[src/rtl/ram_copy_ctrl.sv]
// Block-copy initiator for the single-port RAM: alternating read/write cycles
// move len words from src to dst in ascending order and accumulate a checksum.
//
// state | meaning
// IDLE  | waiting for start; outputs quiet
// RD    | present source address (src+i) for a read
// WR    | write the word just read to dst+i, accumulate checksum
// FIN   | one-cycle done pulse, then back to IDLE
module ram_copy_ctrl #(
    parameter int ADDR_W = 10,
    parameter int DATA_W = 32
) (
    input  logic              clk,
    input  logic              rst,
    input  logic              start,
    input  logic [ADDR_W-1:0] src_addr,
    input  logic [ADDR_W-1:0] dst_addr,
    input  logic [ADDR_W:0]   len,
    output logic              ram_we,
    output logic [ADDR_W-1:0] ram_addr,
    output logic [DATA_W-1:0] ram_din,
    input  logic [DATA_W-1:0] ram_dout,
    output logic              busy,
    output logic              done,
    output logic [DATA_W-1:0] checksum
);

    typedef enum logic [1:0] {IDLE, RD, WR, FIN} state_t;

    state_t              state_q, state_d;
    logic [ADDR_W:0]     i_q, i_d;
    logic [ADDR_W:0]     len_q, len_d;
    logic [ADDR_W-1:0]   src_q, src_d;
    logic [ADDR_W-1:0]   dst_q, dst_d;
    logic [DATA_W-1:0]   checksum_q, checksum_d;
    logic [ADDR_W:0]     i_inc;

    // i is one bit wider than an address so len = 2^ADDR_W terminates correctly
    assign i_inc    = i_q + {{ADDR_W{1'b0}}, 1'b1};
    assign checksum = checksum_q;

    always_ff @(posedge clk) begin
        if (rst) begin
            state_q    <= IDLE;
            i_q        <= '0;
            len_q      <= '0;
            src_q      <= '0;
            dst_q      <= '0;
            checksum_q <= '0;
        end else begin
            state_q    <= state_d;
            i_q        <= i_d;
            len_q      <= len_d;
            src_q      <= src_d;
            dst_q      <= dst_d;
            checksum_q <= checksum_d;
        end
    end

    always_comb begin
        state_d    = state_q;
        i_d        = i_q;
        len_d      = len_q;
        src_d      = src_q;
        dst_d      = dst_q;
        checksum_d = checksum_q;
        ram_we     = 1'b0;
        ram_addr   = '0;
        ram_din    = '0;
        busy       = 1'b1;
        done       = 1'b0;

        case (state_q)
            IDLE: begin
                busy = 1'b0;
                if (start) begin
                    src_d      = src_addr;
                    dst_d      = dst_addr;
                    len_d      = len;
                    i_d        = '0;
                    checksum_d = '0;
                    state_d    = (len == '0) ? FIN : RD;
                end
            end
            RD: begin
                ram_addr = src_q + i_q[ADDR_W-1:0];
                state_d  = WR;
            end
            WR: begin
                ram_we     = 1'b1;
                ram_addr   = dst_q + i_q[ADDR_W-1:0];
                ram_din    = ram_dout;
                checksum_d = checksum_q + ram_dout;
                i_d        = i_inc;
                state_d    = (i_inc == len_q) ? FIN : RD;
            end
            FIN: begin
                done    = 1'b1;
                state_d = IDLE;
            end
            default: state_d = IDLE;
        endcase
    end

endmodule

[config.mk]
export PLATFORM = ihp-sg13g2
export DESIGN_NAME = ram_copy_ctrl
export DESIGN_NICKNAME = d
export VERILOG_FILES = /design/src/rtl/ram_copy_ctrl.sv
export SDC_FILE = /design/constraint.sdc
export NUM_CORES = 1
export LEC_CHECK = 0
export BUFFER_PORTS_ARGS = -buffer_cell sg13g2_buf_2
export CORE_MARGIN = 22
export CORE_UTILIZATION = 58
export DETAILED_ROUTE_END_ITERATION = 16
export GPL_TIMING_DRIVEN = 0
export PLACE_DENSITY = 0.84
export RECOVER_POWER = 25
export SLEW_MARGIN = 15
export SYNTH_ARGS = -nofsm -noshare
export SYNTH_HDL_FRONTEND = slang
export SYNTH_SLANG_ARGS = --single-unit
[constraint.sdc]
create_clock -name clk -period 2.8 [get_ports clk]
set_input_delay 0.42 -clock clk [delete_from_list [all_inputs] [get_ports clk]]
set_output_delay 0.42 -clock clk [all_outputs]
set_load 0.005 [all_outputs]
# Yosys cells after proc, flatten, opt, wreduce, memory -nomap -nowiden
# Cells that the tools add are included.
# op_classes
add_sub_neg	4
n_eq_ne	5
muxes	13
reduce_logical	5
# ops
cell	count
$mux W32	2
$pmux W32 S2	1
$add A32 B32 Y32	1
$pmux W11 S2	1
$add A10 B10 Y10	2
$pmux W10 S2	1
$add A11 B1 Y11 const B	1
$eq A11 B11 Y1	1
$logic_not A11 Y1	1
$mux W11	1
$pmux W2 S4	1
$mux W2	3
$eq A2 B2 Y1 const B	2
$reduce_and A2 Y1	2
$mux W1	3
$eq A2 B1 Y1 const B	1
$logic_not A2 Y1	1
$ne A2 B2 Y1 const B	1
$reduce_bool A2 Y1	1
# word_totals
register_bits	76
in_bits	66
out_inout_bits	77

# Logic depth before layout (Yosys ltp)
# Gate-level depths: netlist of the first run.
# logic_depth
depth_word	4
ltp_mapped	17

# Worst setup path before layout of the first run
# OpenSTA, ideal clock, no wires.
# synth_timing
kind	input -> register
from	input port ram_dout[2]
to	register checksum_q[31] (netlist: checksum[31])
arrival_time_ps	2080
setup_time_ps	127
required_time_ps	2673
cell_stages	15
n_path_buf	3
setup_slack_ps	593
cell_sequence	buf_8 > a22oi_1 > nor3_1 > a21o_1 > a221oi_1 > a221oi_1 > or2_1 > buf_4 > a221oi_1 > a21o_2 > buf_8 > nand3_1 > a21oi_2 > mux2_1 > o21ai_1
# synth_between
elab_chain_cells	2
# synth_rtl
element	line_no	text
from (decl)	22	input logic [DATA_W-1:0] ram_dout,
$add A32 B32 Y32	93	checksum_d = checksum_q + ram_dout;
$pmux W32 S2	73	case (state_q)
to (signal assigned)	56	checksum_q <= checksum_d;
to (decl)	35	logic [DATA_W-1:0] checksum_q, checksum_d;
# Every way passes these cells.
# A chain may end at the register's enable or synchronous reset.

# Worst setup path in the final report of the first run
# layout_timing
from	register state_q[0]
to	output port ram_addr[7]
# layout_between
elab_chain_cells	2
elab_cells_between_ends	3
classes_between	eq/ne (2); mux (1)
# layout_rtl
element	line_no	text
from (decl)	30	state_t state_q, state_d;
from (signal assigned)	51	state_q <= state_d;
$eq A2 B2 Y1 / $eq A2 B1 Y1 (equally long branches)	73	
$pmux W10 S2 (*)	73	
to (decl)	20	output logic [ADDR_W-1:0] ram_addr,
# Every way passes the cells marked *; elsewhere a longest branch is shown, timed or not.

==> impl_metrics.yaml, run 1 <==
placement:
  io_buffers: 126
  dp_slack_ps: -79.39
  dp_hpwl_mm: 23.37
  gp_congestion: 0.5385
  dpl_cell_area_um2: 13440
sta:
  worst_slew_pin_slew_ps: 342.6
  fin_skew_ps: 7.849
  drv_fanout: 1
  setup_slack_ps: 117.8
  setup_viol: 0
  relSlewSlack_pct: 86.33
  timing.fmax_mhz: 372.8
  tns_ps: 0
  hold_viol: 0
  period_minus_slack_ps: 2682
  fin_crit_sh_pct: 95.79
  drv_slew: 0
logic_synthesis:
  mappedNetlistArea_um2: 11470
  ys_ff_latch: 76
  avgSynthCellArea_um2: 12.70
  synth_seq_area_share_pct: 32.47
  synth_top_area_share_pct: 32.47
  synth.most_common_cell: "nand2_1"
  synth_ff_type: "dfrbpq_1"
  synthTopCellsByArea: "dfrbpq_1 32%, nand2_1 6.9%, a21oi_1 6.6%"
  synth_top_area_cell: "dfrbpq_1"
  yosysWarnings: 1
  netlist_top_cells_count: "109 x nand2_1, 103 x nor2_1, 83 x a21oi_1"
  syn_inst: 903
  synth_cell_types: 34
cts:
  hold_buffers: 0
  clockBufferDepth: 2
  clk_latency_ps: 290
  cts_root_buffer: "buf_8"
  cts.sinks: 76
  cts_tree: "done"
  cts_buffers: 17
  htreeDepth: 4
  clk_pin_slew_ps: 30
floorplan:
  fp.dieW_um: 184.6
  floorplan.initialDensity_pct: 58.51
  core_um2: 19600
  fp.dieH_um: 184.6
  dieArea_um2: 34080
  n_tap_cell: 0
  io_pins: 143
  placementRows: 37
setup_path:
  crit_type: "reg -> out"
  critPathCaptureType: "primary output"
  cp_max_fo: 6
  crit_path_start_kind: "flop"
  required_ps: 2380
  crit_arrival_ps: 2260
route:
  drt-pass1-iter-count: 4
  vias_per_cell: 6.041
  drt_iter0_drc: 534
  num_vias: 7098
  ant_nets: 0
  drcViolationCount: 0
  wl_per_cell_um: 24.99
  wirelength_mm: 29.36
power:
  powerDensity_nw_per_um2: 219.8
  peakVddDrop_uv: 11330
  finalPower_w: 0.003140
  power.leakage_nw: 398.2
global_routing:
  grt_max_degree: 17
  grt_pass1_wl_mm: 44.13
  antenna_found_initial: 0
  grt-ovfl-total: 0
  grt_pass1_vias: 6636
  track_usage_pct: 11.37
outcome:
  violations: "fanout limit"
  status: "complete, but fails checks"
finish:
  drive_gt1_share_pct: 12.51
  diodes: 0
  fin_area_um2: 14290
  final_nets: 1239
  area_growth_pct: 24.58
  fin_util_pct: 72.89
hold_path:
  hp-class: "in -> reg"
flow_run:
  maxCapViolations: 0
==> sequential cells by signal (all words and copies together) (netlist names) <==
name      count
checksum     32
dst_q        10
i_q          11
len_q        11
src_q        10
state_q       2
==> final cells by class <==
cell class / instances / area (µm²)
Clock buffer: 17 / 749.3
Timing Repair Buffer: 178 / 1484
Fill cell: 1018 / 5314
Sequential cell: 76 / 3727
Buffer: 90 / 740.3
Tie cell: 76 / 551.6
Inverter: 33 / 181.4
Clock inverter: 4 / 21.77
Multi-Input combinational cell: 701 / 6833
==> stage by stage <==
| step | hold slack, ps | instances |
|---|---|---|
| after detailed placement | 301.3 | 1143 |
| after global placement | 291.7 | 1104 |
| after CTS | 273.5 | 1164 |
| final | 296.2 | 1175 |
| after floorplan | 277.3 | 978 |
| after global routing | 273.0 | 1175 |
==> repair_timing <==
action                                 in CTS  in global routing
setup endpoints to repair                  28                 25
pin swaps                                   1                  5
gates resized for setup                    11                  7
setup buffers                               1                 12
endpoints found under the hold margin       0                  0
==> final timing paths <==
| check | start | end | slack (ps) | depth (start not counted) |
|---|---|---|---|---|
| max | state_q[0]$_SDFFE_PP0P_ | ram_addr[7] | 120 | 15 |
| min | dst_addr[5] | dst_q[5]$_SDFFE_PP0P_ | 300 | 3 |
| max reg2reg | checksum[1]$_SDFFE_PP0P_ | checksum[31]$_SDFFE_PP0P_ | 470 | 15 |
| min reg2reg | len_q[5]$_SDFFE_PP0P_ | len_q[5]$_SDFFE_PP0P_ | 310 | 2 |
==> layout by cell type, fill, tap and decap left out, types with 10 or more instances in the layout <==
master,n
tiehi,76
buf_16,16
nor4_1,15
a221oi_1,10
nand2_1,109
or2_1,14
dfrbpq_1,74
a21o_1,30
nor2_1,103
and2_1,41
a22oi_1,28
a21oi_1,80
nand3_1,30
xnor2_1,39
xor2_1,27
buf_2,111
mux2_1,13
nand4_1,13
inv_1,36
buf_1,150
nor3_1,27
o21ai_1,81
==> cell families after synthesis <==
family | after synthesis | synth area share, %
AO/OA/AOI/OAI | 234 | 20.46
XOR/XNOR | 66 | 8.354
buffers and inverters | 125 | 8.037
flip-flops | 76 | 32.47
multiplexers | 13 | 2.057
other | 1 | 0.06329
AND/OR/NAND/NOR | 388 | 28.56
==> worst max-delay path: stages, from the launching register on <==
cell and delay [ps]:
dfrbpq_2 200, nand2b_1 110, buf_8 100, mux2_1 160, nand3_1 130, a221oi_1 220
o21ai_1 150, buf_1 110, a21oi_2 80, buf_2 100, o21ai_1 80, xor2_1 170
xnor2_1 140, nand2_1 70, o21ai_1 60, buf_2 110
==> layer usage <==
metal / global-route usage (%) / part of all wire [%] / routed length, µm / vias to the layer above
Metal2: 29.97 / 51 / 14910 / 3171
Metal4: 0.5207 / 7.1 / 2085 / 12
Metal1: - / - / - / 3582
Metal5: 0 / 0.46 / 134 / -
Metal3: 16.64 / 42 / 12230 / 333
==> power breakdown <==
group          total, W  internal [W]  switching [W]
logic          0.000367      0.000143       0.000225
clock network   0.00123      0.000858       0.000372
registers       0.00154       0.00152      0.0000215
total           0.00314       0.00252       0.000618
Power figures use the tool's default switching activity.
==> run 2: changes to the inputs <==
--- a/config.mk
+++ b/config.mk
@@ -7,10 +7,9 @@
 export LEC_CHECK = 0
 export BUFFER_PORTS_ARGS = -buffer_cell sg13g2_buf_2
 export CORE_MARGIN = 22
-export CORE_UTILIZATION = 58
+export CORE_UTILIZATION = 40
 export DETAILED_ROUTE_END_ITERATION = 16
 export GPL_TIMING_DRIVEN = 0
-export PLACE_DENSITY = 0.84
 export RECOVER_POWER = 25
 export SLEW_MARGIN = 15
 export SYNTH_ARGS = -nofsm -noshare
==> run 2 against run 1 <==
Net effect: the flow still finishes with violations (fanout limit); largest cell class unchanged; first-iteration DRC count fell by 17%; total power rose by 0.39%; die area rose by 34%; cell count did not move; combinational power barely moved; register-to-register slack got worse by 40 ps; hold slack got worse by 5.0 ps; critical path depth did not move.
==> impl_metrics.yaml, run 2 (synthesized netlist as in run 1, its figures left out) <==
finish:
  area_growth_pct: 24.55
  drive_gt1_share_pct: 12.43
  fill_cells: 1793
  multiInputGateArea_um2: 6822
  largest_reg_flops: 32
  fin_util_pct: 50.83
  regArea_um2: 3727
  final_common_cell: "buf_1"
  diodes: 0
  final_nets: 1239
  layout_common_cells: "149 x buf_1, 111 x buf_2, 109 x nand2_1, 103 x nor2_1, 82 x a21oi_1"
route:
  vias_per_cell: 5.843
  wl_per_cell_um: 25.97
  drt_iter0_drc: 442
  dr_wl_metal4_mm: 1.082
  wl_metal3_mm: 14.07
  wirelength_mm: 30.52
  drt-pass1-iter-count: 5
  drt-metal2-wl_mm: 15.30
  drcViolationCount: 0
  ant_nets: 0
  num_vias: 6866
power:
  peakVddDrop_uv: 6110
  p_seq_share_pct: 48.9
  p_comb_share_pct: 11.6
  power.leakage_nw: 912.8
  p_int_w: 0.002522
  clock_power_share_pct: 39.5
  swShare_pct: 19.95
  powerDensity_nw_per_um2: 220.7
  p_sw_w: 0.0006290
sta:
  drv_fanout: 1
  rsz0062_at_grt: "yes"
  tns_ps: 0
  timing.fmax_mhz: 384.6
  worst_slew_pin_slew_ps: 364.4
  setup_slack_ps: 200.2
  period_minus_slack_ps: 2600
  fin_crit_sh_pct: 92.85
  drv_slew: 0
  hold_viol: 0
  setup_viol: 0
  fin_skew_ps: 3.478
  relSlewSlack_pct: 85.47
cts:
  cts.sinks: 76
  cts_buffers: 17
  cts_root_buffer: "buf_8"
  htreeDepth: 4
  clk_latency_ps: 300
  cts_tree: "done"
  clockBufferDepth: 2
  clk_pin_slew_ps: 30
placement:
  io_buffers: 126
  gp_congestion: 0.5403
  dp_hpwl_mm: 24.82
  dp_slack_ps: -172.6
setup_path:
  cp_max_fo: 5
  critPathCaptureType: "primary output"
  crit_path_start_kind: "flop"
  required_ps: 2380
  reg2reg_slack_ps: 430
  crit_type: "reg -> out"
  crit_arrival_ps: 2180
hold_path:
  hp-class: "in -> reg"
floorplan:
  floorplan.initialDensity_pct: 40.81
  io_pins: 143
  fp.dieH_um: 213.3
  dieArea_um2: 45510
  core_um2: 28100
  fp.dieW_um: 213.3
  placementRows: 44
  n_tap_cell: 0
flow_run:
  maxCapViolations: 0
outcome:
  status: "complete, but fails checks"
  violations: "fanout limit"
global_routing:
  grt-ovfl-total: 0
  grt_max_degree: 17
  grt_pass1_wl_mm: 45.94
  grt_pass1_vias: 6745
  antenna_found_initial: 0
  track_usage_pct: 8.965
-- run 2: cell count changes in the layout (fill, tap and decap cells not counted) --
| cell | before | now |
|---|---|---|
| a21oi_2 | 4 | 2 |
| buf_1 | 150 | 149 |
| a21oi_1 | 80 | 82 |
| buf_4 | 4 | 5 |
-- run 2: path summary, 6_finish.rpt --
path                               endpoint                     start  cells after the start
hold reg to reg       src_q[6]$_SDFFE_PP0P_     src_q[6]$_SDFFE_PP0P_                      2
setup reg to reg  checksum[31]$_SDFFE_PP0P_  checksum[0]$_SDFFE_PP0P_                     15
setup / recovery                ram_addr[7]   state_q[0]$_SDFFE_PP0P_                     15
hold / removal        src_q[4]$_SDFFE_PP0P_               src_addr[4]                      3
-- run 2: worst max-delay path, stage by stage, from the launching register on --
cell and delay, ps:
dfrbpq_2 200, nand2b_1 110, buf_8 100, mux2_1 150, nand3_1 110, a221oi_1 200
o21ai_1 130, buf_2 100, a21oi_2 90, a21o_1 120, o21ai_1 60, xor2_1 160
xnor2_1 140, nand2_1 70, o21ai_1 60, buf_2 110
-- run 2: repair_timing --
| item | 4_1_cts | 5_1_grt |
|---|---|---|
| endpoints found under the setup margin | 41 | 25 |
| setup buffers | 2 | 11 |
| pin swaps | 1 | 5 |
| hold buffers | 0 | 0 |
| hold endpoints to repair | 0 | 0 |
| resized for setup | 13 | 6 |
-- run 2: routing by layer --
metal   GRT usage [%]  share of wire [%]  vias to the layer above
Metal1              -                  -                     3591
Metal2          21.84                 50                     3097
Metal3          14.78                 46                      169
Metal4       0.009832                3.5                        9
Metal5              0               0.21                        -
-- run 2: area by class of cell --
class                   instances  area share [%]
clock buffers                  17           5.246
tie cells                      76           3.861
multi-input cells             701           47.76
clock inverters                 4          0.1524
plain buffers                  90           5.195
flip-flops and latches         76           26.09
repair buffers                178           10.43
inverters                      33           1.270
-- run 2: power by group through the flow --
stage	combinational (W)	clock, W	sequential, W
final	0.000366	0.00124	0.00154
after global routing	0.000408	0.00131	0.00155
after CTS	0.000365	0.00127	0.00154
after detailed placement	0.000362	0	0.00155
after global placement	0.000340	0	0.00155
after floorplan	0.000222	0	0.00155
-- run 2: per-stage QoR --
stage	hold WS [ps]	instances	instance area (µm²)	power (W)
detailed placement	298.2	1143	13440	0.001917
global placement	291.8	1104	13160	0.001893
finish	291.2	1175	14280	0.003152
floorplan	277.3	978	12010	0.001771
CTS	261.9	1165	14250	0.003175
global route	273.0	1175	14280	0.003266
==> run 3: changes to the inputs <==
--- a/config.mk
+++ b/config.mk
@@ -10,6 +10,7 @@
 export CORE_UTILIZATION = 40
 export DETAILED_ROUTE_END_ITERATION = 16
 export GPL_TIMING_DRIVEN = 0
+export PLACE_DENSITY_LB_ADDON = 0.25
 export RECOVER_POWER = 25
 export SLEW_MARGIN = 15
 export SYNTH_ARGS = -nofsm -noshare
==> run 3 against run 2 <==
Net effect: the flow still finishes with violations (fanout limit); first-iteration DRC count shrank 13%; sequential share of layout area about the same; sequential power about the same; critical path type unchanged.
==> impl_metrics.yaml, run 3 (synthesized netlist as in run 1, its figures left out) <==
outcome:
  status: "complete, but fails checks"
  violations: "fanout limit"
power:
  p_comb_share_pct: 11.6
  clock_power_share_pct: 39.4
  p_sw_w: 0.0006249
  powerDensity_nw_per_um2: 220.3
  swShare_pct: 19.85
  peakVddDrop_uv: 11230
  p_seq_share_pct: 49.0
  power.leakage_nw: 927.4
  p_int_w: 0.002521
route:
  drt-pass1-iter-count: 4
  vias_per_cell: 5.810
  num_vias: 6833
  ant_nets: 0
  wl_per_cell_um: 26.44
  drt_iter0_drc: 384
  drcViolationCount: 0
  wirelength_mm: 31.09
placement:
  io_buffers: 126
  place_inst: 1143
  gp_congestion: 0.5317
  dp_slack_ps: -147.2
  dp_hpwl_mm: 25.22
global_routing:
  grt_max_degree: 17
  grt_pass1_vias: 6653
  track_usage_pct: 9.036
  antenna_found_initial: 0
  grt-ovfl-total: 0
  grt_pass1_wl_mm: 46.24
setup_path:
  crit_arrival_ps: 2180
  crit_path_start_kind: "flop"
  critPathCaptureType: "primary output"
  crit_type: "reg -> out"
  required_ps: 2380
  cp_max_fo: 6
  r2r-start: "checksum[1]$_SDFFE_PP0P_"
  crit_start: "state_q[0]$_SDFFE_PP0P_"
finish:
  diodes: 0
  drive_gt1_share_pct: 12.16
  final_cell_count_no_fill: 1176
  final_nets: 1240
  largest_reg_flops: 32
  final_common_cell: "buf_1"
  area_growth_pct: 24.57
  layout_common_cells: "152 x buf_1, 109 x nand2_1, 109 x buf_2, 103 x nor2_1, 82 x a21oi_1"
cts:
  clk_latency_ps: 300
  clockBufferDepth: 2
  cts_tree: "done"
  clk_pin_slew_ps: 30
  htreeDepth: 4
  cts_buffers: 17
  cts_root_buffer: "buf_8"
  hold_buffers: 0
  cts.sinks: 76
sta:
  drv_fanout: 1
  period_minus_slack_ps: 2604
  fin_crit_sh_pct: 93.00
  fin_skew_ps: 4.161
  rsz0062_at_grt: "no"
  setup_slack_ps: 195.9
  setup_viol: 0
  worst_slew_pin_slew_ps: 342.5
  timing.fmax_mhz: 384.0
  tns_ps: 0
  relSlewSlack_pct: 86.34
  drv_slew: 0
  hold_viol: 0
floorplan:
  fp.dieH_um: 213.3
  dieArea_um2: 45510
  core_um2: 28100
  n_tap_cell: 0
  placementRows: 44
  io_pins: 143
  floorplan.initialDensity_pct: 40.81
  fp.dieW_um: 213.3
hold_path:
  hold_start: "src_addr[3]"
  hp-class: "in -> reg"
flow_run:
  maxCapViolations: 0
## run 3: changes by cell type in the layout (fill, tap and decap cells not counted), sizes merged
cell  change
buf       +1
## run 3: path summary, 6_finish.rpt
check	endpoint	slack [ps]	cells after the start
worst max-delay path	ram_addr[7]	200	15
worst max register to register	checksum[31]$_SDFFE_PP0P_	400	15
worst min-delay path	src_q[3]$_SDFFE_PP0P_	290	3
worst min register to register	len_q[6]$_SDFFE_PP0P_	310	2
## run 3: final cells by class
class	count	area [µm²]
clock buffer	17	749.3
tie	76	551.6
inverter	33	181.4
buffer	90	740.3
sequential	76	3725
multi-input combinational	701	6822
fill	1717	13810
clock inverter	4	21.77
timing repair buffer	179	1495
## run 3: worst max-delay path, cell delays in order (launching register included)
cell and delay [ps]:
dfrbpq_2 200, nand2b_1 110, buf_8 100, mux2_1 150, nand3_1 120, a221oi_1 200, o21ai_1 150, buf_2 110
a21oi_2 80, a21o_1 120, o21ai_1 60, xor2_1 140, xnor2_1 120, nand2_1 60, o21ai_1 50, buf_2 100
## run 3: layer usage
metal,GRT usage (%),part of all wire [%],wire length [µm]
Metal2,22.48,52,16080
Metal3,14.46,44,13820
Metal4,0.1082,3.8,1168
Metal5,0,0.080,25
## run 3: per-stage QoR
| step | total power [W] | util, % | instance area, µm² | hold WS [ps] |
|---|---|---|---|---|
| floorplan | 0.001771 | - | 12010 | 277.3 |
| global placement | 0.001894 | 46.82 | 13160 | 294.6 |
| detailed placement | 0.001918 | 47.82 | 13440 | 303.7 |
| CTS | 0.003166 | 50.74 | 14260 | 263.7 |
| global route | 0.003259 | 50.84 | 14290 | 266.5 |
| finish | 0.003147 | 50.84 | 14290 | 291.5 |
## run 3: timing repair
| item | 4_1_cts | 5_1_grt |
|---|---|---|
| setup buffers | 3 | 11 |
| pin swaps | 1 | 5 |
| endpoints found under the setup margin | 30 | 25 |
| gates cloned | 0 | 0 |
| gates resized for setup | 12 | 5 |
## run 3: power by group through the flow
stage | sequential [W] | combinational [W] | clock, W
floorplan | 0.00155 | 0.000222 | 0
global placement | 0.00155 | 0.000340 | 0
finish | 0.00154 | 0.000366 | 0.00124
detailed placement | 0.00156 | 0.000363 | 0
global route | 0.00155 | 0.000410 | 0.00130
CTS | 0.00154 | 0.000366 | 0.00126
